File: src/rtl/seven_seg_loader.sv
// Debounces a load button, snapshots a 32-bit word on each press and writes it
// one nibble per digit into the seven_seg display (write/select/num strobes).
module seven_seg_loader #(
   parameter int DEBOUNCE_CYCLES = 500000,
   parameter int GAP_CYCLES      = 4,
   parameter int DIGITS          = 8
) (
   input  logic        clock,
   input  logic        reset_n,
   input  logic        btn,
   input  logic [31:0] data,
   output logic        write,
   output logic [2:0]  select,
   output logic [3:0]  num,
   output logic        busy,
   output logic        done
);

   localparam int CNT_W    = $clog2(DEBOUNCE_CYCLES + 1);
   localparam int GAP_W    = (GAP_CYCLES > 1) ? $clog2(GAP_CYCLES) : 1;
   localparam int GAP_LAST = (GAP_CYCLES > 0) ? GAP_CYCLES - 1 : 0;

   localparam logic [CNT_W-1:0] CNT_LAST = CNT_W'(DEBOUNCE_CYCLES - 1);
   localparam logic [GAP_W-1:0] GAP_END  = GAP_W'(GAP_LAST);
   localparam logic [2:0]       IDX_LAST = 3'(DIGITS - 1);

   typedef enum logic [1:0] {
      S_IDLE,
      S_WRITE,
      S_GAP,
      S_DONE
   } state_t;

   function automatic logic [3:0] nibble(input logic [31:0] word, input logic [2:0] k);
      return word[{k, 2'b00} +: 4];
   endfunction

   logic             r_sync1;
   logic             r_sync2;
   logic             r_stable;
   logic             r_stable_d;
   logic             r_load_req;
   logic [CNT_W-1:0] r_cnt;

   // btn is asynchronous: two flops before anything looks at it
   always_ff @(posedge clock or negedge reset_n) begin
      if (!reset_n) begin
         r_sync1    <= 1'b0;
         r_sync2    <= 1'b0;
         r_stable   <= 1'b0;
         r_stable_d <= 1'b0;
         r_load_req <= 1'b0;
         r_cnt      <= '0;
      end else begin
         r_sync1    <= btn;
         r_sync2    <= r_sync1;
         r_stable_d <= r_stable;
         r_load_req <= r_stable & ~r_stable_d;
         if (r_sync2 == r_stable) begin
            r_cnt <= '0;
         end else if (r_cnt == CNT_LAST) begin
            r_stable <= r_sync2;
            r_cnt    <= '0;
         end else begin
            r_cnt <= r_cnt + CNT_W'(1);
         end
      end
   end

   state_t           r_state;
   state_t           w_state_nxt;
   logic [2:0]       r_idx;
   logic [2:0]       w_idx_nxt;
   logic [2:0]       w_idx_inc;
   logic [GAP_W-1:0] r_gap;
   logic [GAP_W-1:0] w_gap_nxt;
   logic [31:0]      r_shadow;
   logic [31:0]      w_shadow_nxt;
   logic             r_write;
   logic             w_write_nxt;
   logic [2:0]       r_select;
   logic [2:0]       w_select_nxt;
   logic [3:0]       r_num;
   logic [3:0]       w_num_nxt;
   logic             r_busy;
   logic             r_done;
   logic             w_done_nxt;

   assign w_idx_inc = r_idx + 3'd1;

   // Outputs are computed for the next state so they register in step with it
   always_comb begin
      w_state_nxt  = r_state;
      w_idx_nxt    = r_idx;
      w_gap_nxt    = r_gap;
      w_shadow_nxt = r_shadow;
      w_write_nxt  = 1'b0;
      w_select_nxt = r_select;
      w_num_nxt    = r_num;
      w_done_nxt   = 1'b0;
      case (r_state)
         S_IDLE: begin
            if (r_load_req) begin
               w_shadow_nxt = data;
               w_idx_nxt    = '0;
               w_state_nxt  = S_WRITE;
               w_write_nxt  = 1'b1;
               w_select_nxt = '0;
               w_num_nxt    = data[3:0];
            end
         end
         S_WRITE: begin
            if (r_idx == IDX_LAST) begin
               w_state_nxt = S_DONE;
               w_done_nxt  = 1'b1;
            end else begin
               w_idx_nxt = w_idx_inc;
               if (GAP_CYCLES == 0) begin
                  w_state_nxt  = S_WRITE;
                  w_write_nxt  = 1'b1;
                  w_select_nxt = w_idx_inc;
                  w_num_nxt    = nibble(r_shadow, w_idx_inc);
               end else begin
                  w_state_nxt = S_GAP;
                  w_gap_nxt   = '0;
               end
            end
         end
         S_GAP: begin
            if (r_gap == GAP_END) begin
               w_state_nxt  = S_WRITE;
               w_write_nxt  = 1'b1;
               w_select_nxt = r_idx;
               w_num_nxt    = nibble(r_shadow, r_idx);
            end else begin
               w_gap_nxt = r_gap + GAP_W'(1);
            end
         end
         S_DONE: begin
            w_state_nxt = S_IDLE;
         end
         default: begin
            w_state_nxt = S_IDLE;
         end
      endcase
   end

   always_ff @(posedge clock or negedge reset_n) begin
      if (!reset_n) begin
         r_state  <= S_IDLE;
         r_idx    <= '0;
         r_gap    <= '0;
         r_shadow <= '0;
         r_write  <= 1'b0;
         r_select <= '0;
         r_num    <= '0;
         r_busy   <= 1'b0;
         r_done   <= 1'b0;
      end else begin
         r_state  <= w_state_nxt;
         r_idx    <= w_idx_nxt;
         r_gap    <= w_gap_nxt;
         r_shadow <= w_shadow_nxt;
         r_write  <= w_write_nxt;
         r_select <= w_select_nxt;
         r_num    <= w_num_nxt;
         r_busy   <= (w_state_nxt != S_IDLE);
         r_done   <= w_done_nxt;
      end
   end

   assign write  = r_write;
   assign select = r_select;
   assign num    = r_num;
   assign busy   = r_busy;
   assign done   = r_done;

endmodule

File: config.mk
export PLATFORM = asap7
export DESIGN_NAME = seven_seg_loader
export DESIGN_NICKNAME = d
export VERILOG_FILES = /design/src/rtl/seven_seg_loader.sv
export SDC_FILE = /design/constraint.sdc
export NUM_CORES = 1
export LEC_CHECK = 0
export BUFFER_PORTS_ARGS = -buffer_cell BUFx2_ASAP7_75t_R
export CORE_MARGIN = 1
export CORE_UTILIZATION = 60
export CORNER = TC
export CTS_BUF_LIST = BUFx4_ASAP7_75t_R
export DETAILED_ROUTE_END_ITERATION = 6
export GPL_ROUTABILITY_DRIVEN = 0
export GPL_TIMING_DRIVEN = 0
export PLACE_DENSITY_LB_ADDON = 0.2
export SLEW_MARGIN = 5
export SYNTH_ARGS = -nofsm -noshare
export SYNTH_HDL_FRONTEND = slang
export SYNTH_SLANG_ARGS = --single-unit
File: constraint.sdc
# times in ps, capacitances in fF
create_clock -name clock -period 340 [get_ports clock]
set_input_delay 68 -clock clock [delete_from_list [all_inputs] [get_ports clock]]
set_output_delay 68 -clock clock [all_outputs]
set_load 0.5 [all_outputs]
==> results of run 1 <==
how the worst max path moves through the flow:
| stage | startpoint | to | slack (ps) |
|---|---|---|---|
| global placement | r_cnt[1]$_DFF_PN0_ | r_cnt[17]$_DFF_PN0_ | 9 |
| global route | r_cnt[1]$_DFF_PN0_ | r_cnt[17]$_DFF_PN0_ | -2 |
| finish | r_cnt[1]$_DFF_PN0_ | r_cnt[17]$_DFF_PN0_ | 4 |
| detailed placement | r_cnt[1]$_DFF_PN0_ | r_cnt[17]$_DFF_PN0_ | 7 |
| CTS | r_cnt[1]$_DFF_PN0_ | r_cnt[17]$_DFF_PN0_ | 3 |
| floorplan | r_cnt[1]$_DFF_PN0_ | r_cnt[17]$_DFF_PN0_ | 18 |
logic make-up (layout without fill, tap and decap cells):
logic type      count (synthesis)  in the layout  synth area share, %
compound gates                 75             75                 15.2
xor+xnor                        5              5                 1.57
buf+inv                        57            120                 5.78
flops                          73             73                 54.3
other cells                     1             73               0.0859
simple gates                  131            131                 23.0
stage by stage:
step / utilization, % / setup TNS, ps / std cells
after floorplan: - / 0 / 414
after global placement: 72.4 / 0 / 524
after detailed placement: 73.2 / 0 / 526
after CTS: 74.7 / 0 / 539
after global routing: 75.1 / -1.64 / 543
final: 75.1 / 0 / 543
power by group:
group | switching (W) | leakage (nW) | internal, W | total, W
Clock | 0.0000800 | 1.35 | 0.0000550 | 0.000135
Combinational | 0.0000155 | 35.9 | 0.0000107 | 0.0000262
Sequential | 0.00000114 | 10.3 | 0.000140 | 0.000141
Total | 0.0000967 | 47.6 | 0.000206 | 0.000302
repair_timing:
item,CTS,global route
resized for setup,0,0
setup buffers,0,4
endpoints found under the setup margin,0,1
sequential cells by signal (all words and copies together), names as in the netlist:
| register | count |
|---|---|
| select | 3 |
| r_gap | 2 |
| r_state | 2 |
| r_sync2 | 1 |
| r_stable | 1 |
| write | 1 |
| r_shadow | 32 |
| done | 1 |
| r_sync1 | 1 |
| r_stable_d | 1 |
| r_load_req | 1 |
| r_cnt | 19 |
| r_idx | 3 |
| num | 4 |
| busy | 1 |
metal layers:
metal / track usage [%] / routed length (um)
M2: 20.4 / 308
M3: 19.7 / 475
M4: 2.68 / 86
M5: 3.69 / 40
M6: 0 / 0
M7: 0 / 0
final cells by class:
type	instances	share of cell area (%)
clock inverters	3	0.285
clock buffers	10	1.66
repair buffers	50	6.84
multi-input cells	211	33.0
well taps	66	3.13
plain buffers	15	1.80
flip-flops and latches	73	45.1
inverters	42	2.99
tie cells	73	5.20
cell usage in the layout (no fill, tap or decap), drive strengths merged, types with 9 or more instances in the layout:
master and instances:
NOR2 19, OA211 16, OR4 11, OR3 15, OR2 9, NAND2 32, AND2 25, BUF 75
INV 45, TIEHI 73, DFFASRHQN 73, AND3 19, AO21 37
==> impl_metrics.yaml, run 1 <==
run_status:
  outcome: "complete, no violations"
logic_synthesis:
  synth.most_common_cell: "DFFASRHQNx1"
  ys_warn_count: 1
  yosysTopAreaCellShare_pct: 54.3
  syn_inst: 342
  synth.distinct_cells: 26
  ys_top_cells_by_count: "73 x DFFASRHQNx1, 42 x INVx1, 37 x AO21x1"
  synth_flop_cell: "DFFASRHQNx1"
  synth.yosys.seq_area_share_pct: 54.3
  synth-async-reset-ratio_pct: 100
  synth_seq_cells: 73
  synthTopCellsByArea: "DFFASRHQNx1 54%, AO21x1 6.4%, NAND2x1 5.5%"
  syn-cell-area_um2: 50.9
  syn_avg_cell_area_um2: 0.149
  synth_top_area_cell: "DFFASRHQNx1"
timing:
  period_share_pct: 98.9
  setup_ws_ps: 3.87
  fmax_mhz: 2980
  finalHoldViolCount: 0
  finalSetupViolations: 0
  tightest_slew_ps: 73.8
  min_period_ps: 336
  fin_hold_ws_ps: 4.96
  drv_slew: 0
  relSlewSlack_pct: 76.9
  clock-skew-final_ps: 3.67
drt:
  wirelength_um: 911
  routed_via_density: 6.44
  drtIter0Drc: 105
  ant_nets: 0
  wl_per_cell_um: 1.68
  route.detailed.drc: 0
  vias: 3497
  firstDrtPassIters: 3
layout:
  multi_input_area_um2: 20.3
  syn2layout_area_growth_pct: 20.5
  fillerInstances: 433
  register_area_um2: 27.7
  finalNetCount: 510
  antennaDiodeCount: 0
  drive_gt1_share_pct: 30.6
  fin_area_um2: 61.4
global_routing:
  grt_pass1_vias: 3348
  grt_pass1_wl_um: 1520
  grt_max_degree: 31
  gr-total-overflow: 0
  track_usage_pct: 9.45
run:
  max_cap_violations: 0
placement:
  portBuffers: 44
  hpwl_um: 700
  placedInstanceArea_um2: 59.9
  place_ws_ps: 7.41
worst_setup_path:
  path_max_fanout: 7
  critPathRequiredTime_ps: 385
  ff2ff_path_depth: 6
  path_delay_family: "simple AND/OR/NAND/NOR gates"
  worstPathCellList: "OR5x1 > BUFx3 > OR4x2 > OR4x1 > XOR2x2 > AND2x4"
  r2r_end: "r_cnt[17]$_DFF_PN0_"
  worstSetupPathType: "reg2reg"
  critPathSlowestCell: "DFFASRHQNx1"
  cp.depth: 6
  r2r-start: "r_cnt[1]$_DFF_PN0_"
  critPathMaxStageDelay_ps: 72
  cp_data_arrival_time_ps: 381
  r2r_slack_ps: 4
  crit_path_start_kind: "flop"
  endpoint_kind: "flop"
  path_buf_inv: 1
power_and_ir_drop:
  powerDensity_mw_per_mm2: 4920
  total_power_w: 0.000302
  cellLeakagePower_nw: 47.6
  vdd_drop_max_v: 0.00190
clock_network:
  cts_buffers: 9
  cts_num_sinks: 73
  clockBufferDepth: 2
  cts_root_buf: "BUFx4"
  path_clk_slew_ps: 22
  cts_hold_buf: 0
  clock_latency_ps: 61
  htree_levels: 3
  cts_tree: "done"
worst_hold_path:
  hold_path_depth: 1
  min_from: "btn"
  hold_path_end: "r_sync1$_DFF_PN0_"
  hp-class: "in2reg"
floorplan:
  die_y_um: 11.2
  die_w_um: 11.2
  coreArea_um2: 81.8
  ios: 45
  rows: 33
  die-area_um2: 126
  start_util_pct: 62.3
No activity file was read; power rests on OpenSTA's default activity.
==> inputs of run 2 (changes only) <==
CORE_ASPECT_RATIO = 1.25   (was not set)
GPL_ROUTABILITY_DRIVEN = not set   (was 0)
==> run 2 against run 1 <==
Routed wire length increased by 1.6%. Register-to-register slack better by 5 ps. Hold slack improved by 7.4 ps. Global-route usage grew 0.35 points. Critical endpoint unchanged. Combinational power barely moved. Largest power group is now clock. Maximum frequency up 1.5%. Die area grew 0.18%. Utilization up 0.54 points. Power grew 5.2%. Sequential cell count unchanged. Highest routed layer unchanged. Clock skew up 0.40 ps. Cell area rose by 0.97%.
==> impl_metrics.yaml, run 2 (synthesis gave the netlist of run 1 again) <==
floorplan:
  coreArea_um2: 82.0
  die_w_um: 10.2
  ios: 45
  start_util_pct: 62.1
  rows: 37
  die-area_um2: 126
  die_y_um: 12.3
timing:
  drv_slew: 0
  finalSetupViolations: 0
  min_period_ps: 331
  tns_ps: 0
  clock-skew-final_ps: 4.07
  tightest_slew_ps: 93.3
  fmax_mhz: 3020
  rsz0062_at_grt: "false"
  fin_hold_ws_ps: 12.3
  setup_ws_ps: 8.70
  finalHoldViolCount: 0
  relSlewSlack_pct: 70.8
  period_share_pct: 97.4
worst_setup_path:
  path_buf_inv: 1
  worstPathCellList: "OR5x1 > BUFx3 > OR4x2 > OR4x1 > XOR2x2 > AND2x4"
  worstSetupPathType: "reg2reg"
  path_delay_family: "simple AND/OR/NAND/NOR gates"
  critPathMaxStageDelay_ps: 68
  cp_data_arrival_time_ps: 380
  path_max_fanout: 7
  endpoint_kind: "flop"
  crit_path_start_kind: "flop"
  critPathSlowestCell: "DFFASRHQNx1"
  critPathRequiredTime_ps: 389
layout:
  max_flop_register: "r_shadow"
  fin_cells: 555
  syn2layout_area_growth_pct: 21.7
  antennaDiodeCount: 0
  finalNetCount: 511
  final_util_pct: 75.6
  multi_input_area_um2: 20.3
  layout_common_cells: "73 x DFFASRHQNx1, 73 x TIEHIx1, 59 x BUFx2"
  largest_reg_flops: 32
  fillerInstances: 431
  drive_gt1_share_pct: 31.2
  register_area_um2: 27.7
drt:
  wl_per_cell_um: 1.67
  drtIter0Drc: 109
  firstDrtPassIters: 4
  route.detailed.drc: 0
  wirelength_um: 926
  vias: 3474
  ant_nets: 0
  routed_via_density: 6.26
placement:
  place_ws_ps: 2.26
  dp.cells: 534
  hpwl_um: 712
  gp_congestion: 0.628
  portBuffers: 44
global_routing:
  gr-total-overflow: 0
  track_usage_pct: 9.81
  grt_pass1_wl_um: 1540
  grt_pass1_vias: 3385
  grt_max_degree: 30
clock_network:
  cts_tree: "done"
  cts_buffers: 9
  clock_latency_ps: 64
  clockBufferDepth: 2
  htree_levels: 3
  cts_num_sinks: 73
  cts_root_buf: "BUFx4"
  path_clk_slew_ps: 25
run:
  max_cap_violations: 0
worst_hold_path:
  hp-class: "in2async"
power_and_ir_drop:
  vdd_drop_max_v: 0.00170
  cellLeakagePower_nw: 48.1
  powerDensity_mw_per_mm2: 5130
run_status:
  outcome: "complete, no violations"
[run 2: timing repair]
item,in CTS,in global routing
setup endpoints to repair,1,1
hold buffers,0,1
hold endpoints to repair,0,1
setup buffers,2,2
gates resized for setup,0,0
[run 2: per-layer routing]
layer | wire length [um] | up-vias | track usage, %
M3 | 486 | 216 | 20.6
M2 | 301 | 1893 | 19.8
M1 | - | 1325 | -
M5 | 47 | 0 | 4.20
M6 | 0 | 0 | 0
M4 | 91 | 40 | 3.57
M7 | 0 | - | 0
[run 2: power breakdown]
group	total [W]	leakage, nW	internal (W)	switching, W
clock network	0.000151	1.71	0.0000564	0.0000949
registers	0.000140	10.3	0.000140	0.000000690
logic	0.0000263	36.0	0.0000105	0.0000158
total	0.000318	48.1	0.000207	0.000111
[run 2: final cells by class]
class                   instances  share of cell area, %
plain buffers                  15                   1.79
clock buffers                   9                   1.48
clock inverters                 7                  0.917
inverters                      42                   2.96
multi-input cells             211                   32.7
flip-flops and latches         73                   44.6
well taps                      74                   3.48
tie cells                      73                   5.15
repair buffers                 51                   6.89
[run 2: final timing paths]
check	start	end	slack [ps]	depth (start not counted)
min in group clock	btn	r_sync1$_DFF_PN0_	20	2
max in group asynchronous	reset_n	r_shadow[31]$_DFFE_PN0P_	252	2
worst min-delay path	reset_n	r_cnt[0]$_DFF_PN0_	12	1
worst max register to register	r_cnt[3]$_DFF_PN0_	r_cnt[17]$_DFF_PN0_	9	6
worst max-delay path	r_cnt[3]$_DFF_PN0_	r_cnt[17]$_DFF_PN0_	9	6
worst min register to register	r_sync1$_DFF_PN0_	r_sync2$_DFF_PN0_	48	1
[run 2: through the flow]
stage | instance area, um^2 | total power (W)
2_1_floorplan | 54.1 | 0.000155
3_3_place_gp | 59.5 | 0.000167
3_5_place_dp | 60.1 | 0.000170
4_1_cts | 61.8 | 0.000318
5_1_grt | 62.0 | 0.000328
6_report | 62.0 | 0.000318
==> inputs of run 3 (changes only) <==
clock period = 330 ps   (was 340 ps; I/O delays follow)
==> run 3 against run 2 <==
Clock power increased by 3%. Maximum frequency up 1.5%. Utilization rose by 0.64 points. Largest cell class unchanged. Highest routed layer unchanged.
==> impl_metrics.yaml, run 3 (synthesis gave the netlist of run 1 again) <==
clock_network:
  cts_buffers: 9
  clock_latency_ps: 64
  clockBufferDepth: 2
  cts_num_sinks: 73
  cts_root_buf: "BUFx4"
  path_clk_slew_ps: 25
  htree_levels: 3
  cts_tree: "done"
drt:
  routed_via_density: 6.33
  ant_nets: 0
  firstDrtPassIters: 4
  drtIter0Drc: 99
  vias: 3551
  route.detailed.drc: 0
  wirelength_um: 937
  wl_per_cell_um: 1.67
power_and_ir_drop:
  powerDensity_mw_per_mm2: 5260
  p_int_w: 0.000214
  clkPwrFrac_pct: 47.5
  cellLeakagePower_nw: 49.2
  total_power_w: 0.000329
  power_frac_comb_pct: 8.5
  seq_power_share_pct: 44.0
  vdd_drop_max_v: 0.00176
  switching_share_pct: 35.0
  p_sw_w: 0.000115
floorplan:
  ios: 45
  coreArea_um2: 82.0
  die-area_um2: 126
  rows: 37
  die_y_um: 12.3
  start_util_pct: 62.1
  die_w_um: 10.2
worst_setup_path:
  path_delay_family: "simple AND/OR/NAND/NOR gates"
  endpoint_kind: "flop"
  critPathSlowestCell: "DFFASRHQNx1"
  critPathMaxStageDelay_ps: 64
  path_max_fanout: 7
  critPathRequiredTime_ps: 379
  path_buf_inv: 1
  cp_data_arrival_time_ps: 375
  worstPathCellList: "OR5x1 > BUFx3 > OR4x2 > OR4x1 > XOR2x2 > AND2x4"
  worstSetupPathType: "reg2reg"
  crit_path_start_kind: "flop"
timing:
  drv_slew: 0
  rsz0062_at_grt: "true"
  clock-skew-final_ps: 4.34
  relSlewSlack_pct: 71.4
  fin_hold_ws_ps: 9.59
  fmax_mhz: 3060
  finalHoldViolCount: 0
  period_share_pct: 99.0
  min_period_ps: 327
  setup_ws_ps: 3.45
  finalSetupViolations: 0
  tightest_slew_ps: 91.5
layout:
  fillerInstances: 433
  register_area_um2: 27.7
  max_flop_register: "r_shadow"
  fin_area_um2: 62.5
  layout_common_cells: "73 x DFFASRHQNx1, 73 x TIEHIx1, 59 x BUFx2"
  finalNetCount: 517
  drive_gt1_share_pct: 32.0
  antennaDiodeCount: 0
  multi_input_area_um2: 20.3
  final_util_pct: 76.3
  syn2layout_area_growth_pct: 22.8
  largest_reg_flops: 32
placement:
  portBuffers: 44
  gp_congestion: 0.628
  hpwl_um: 712
  placedInstanceArea_um2: 60.1
  place_ws_ps: -7.74
run_status:
  outcome: "complete, no violations"
run:
  max_cap_violations: 0
worst_hold_path:
  hp-class: "in2async"
global_routing:
  track_usage_pct: 9.86
  grt_pass1_vias: 3410
  gr-total-overflow: 0
  grt_max_degree: 30
  grt_pass1_wl_um: 1550
run 3: timing repair:
action | in CTS | in global routing
hold buffers | 1 | 0
pin swaps | 0 | 3
setup endpoints to repair | 2 | 1
setup buffers | 4 | 6
resized for setup | 0 | 0
hold endpoints to repair | 1 | 0
run 3: power groups by stage:
stage,combinational (W),sequential (W),clock (W)
floorplan,0.00000953,0.000150,0
global placement,0.0000220,0.000150,0
detailed placement,0.0000246,0.000150,0
CTS,0.0000269,0.000145,0.000157
global route,0.0000298,0.000145,0.000164
finish,0.0000280,0.000145,0.000156
run 3: per-layer routing:
metal	GRT usage, %	part of all wire (%)	up-vias	wire length [um]
M2	20.1	32	1949	300
M5	4.20	5.1	0	48
M4	3.57	10	42	94
M3	20.7	53	223	494
M6	0	0	0	0
M1	-	-	1337	-
M7	0	0	-	0
run 3: area by class of cell:
type / count / share of cell area, %
Sequential cell: 73 / 44.3
Multi-Input combinational cell: 211 / 32.4
Timing Repair Buffer: 57 / 7.67
Tie cell: 73 / 5.11
Tap cell: 74 / 3.45
Inverter: 42 / 2.94
Buffer: 15 / 1.77
Clock buffer: 9 / 1.47
Clock inverter: 7 / 0.909
run 3: path summary, 6_finish.rpt:
kind | start | endpoint | slack (ps) | depth (start not counted)
max | r_cnt[1]$_DFF_PN0_ | r_cnt[17]$_DFF_PN0_ | 3 | 6
min | reset_n | r_cnt[0]$_DFF_PN0_ | 10 | 1
max reg2reg | r_cnt[1]$_DFF_PN0_ | r_cnt[17]$_DFF_PN0_ | 3 | 6
min reg2reg | r_sync1$_DFF_PN0_ | r_sync2$_DFF_PN0_ | 48 | 1
max in group asynchronous | reset_n | r_shadow[4]$_DFFE_PN0P_ | 245 | 2
min in group clock | btn | r_sync1$_DFF_PN0_ | 18 | 2
run 3: metrics by stage:
stage / instances / TNS [ps]
floorplan: 414 / 0
global placement: 532 / -1.36
detailed placement: 534 / -7.74
CTS: 555 / 0
global route: 561 / -2.77
finish: 561 / 0
run 3: worst register-to-register path, stage delays in order (launching register included):
cell and delay [ps]:
DFFASRHQNx1 64, OR5x1 52, BUFx3 25, OR4x2 57, OR4x1 55, XOR2x2 40
AND2x4 18
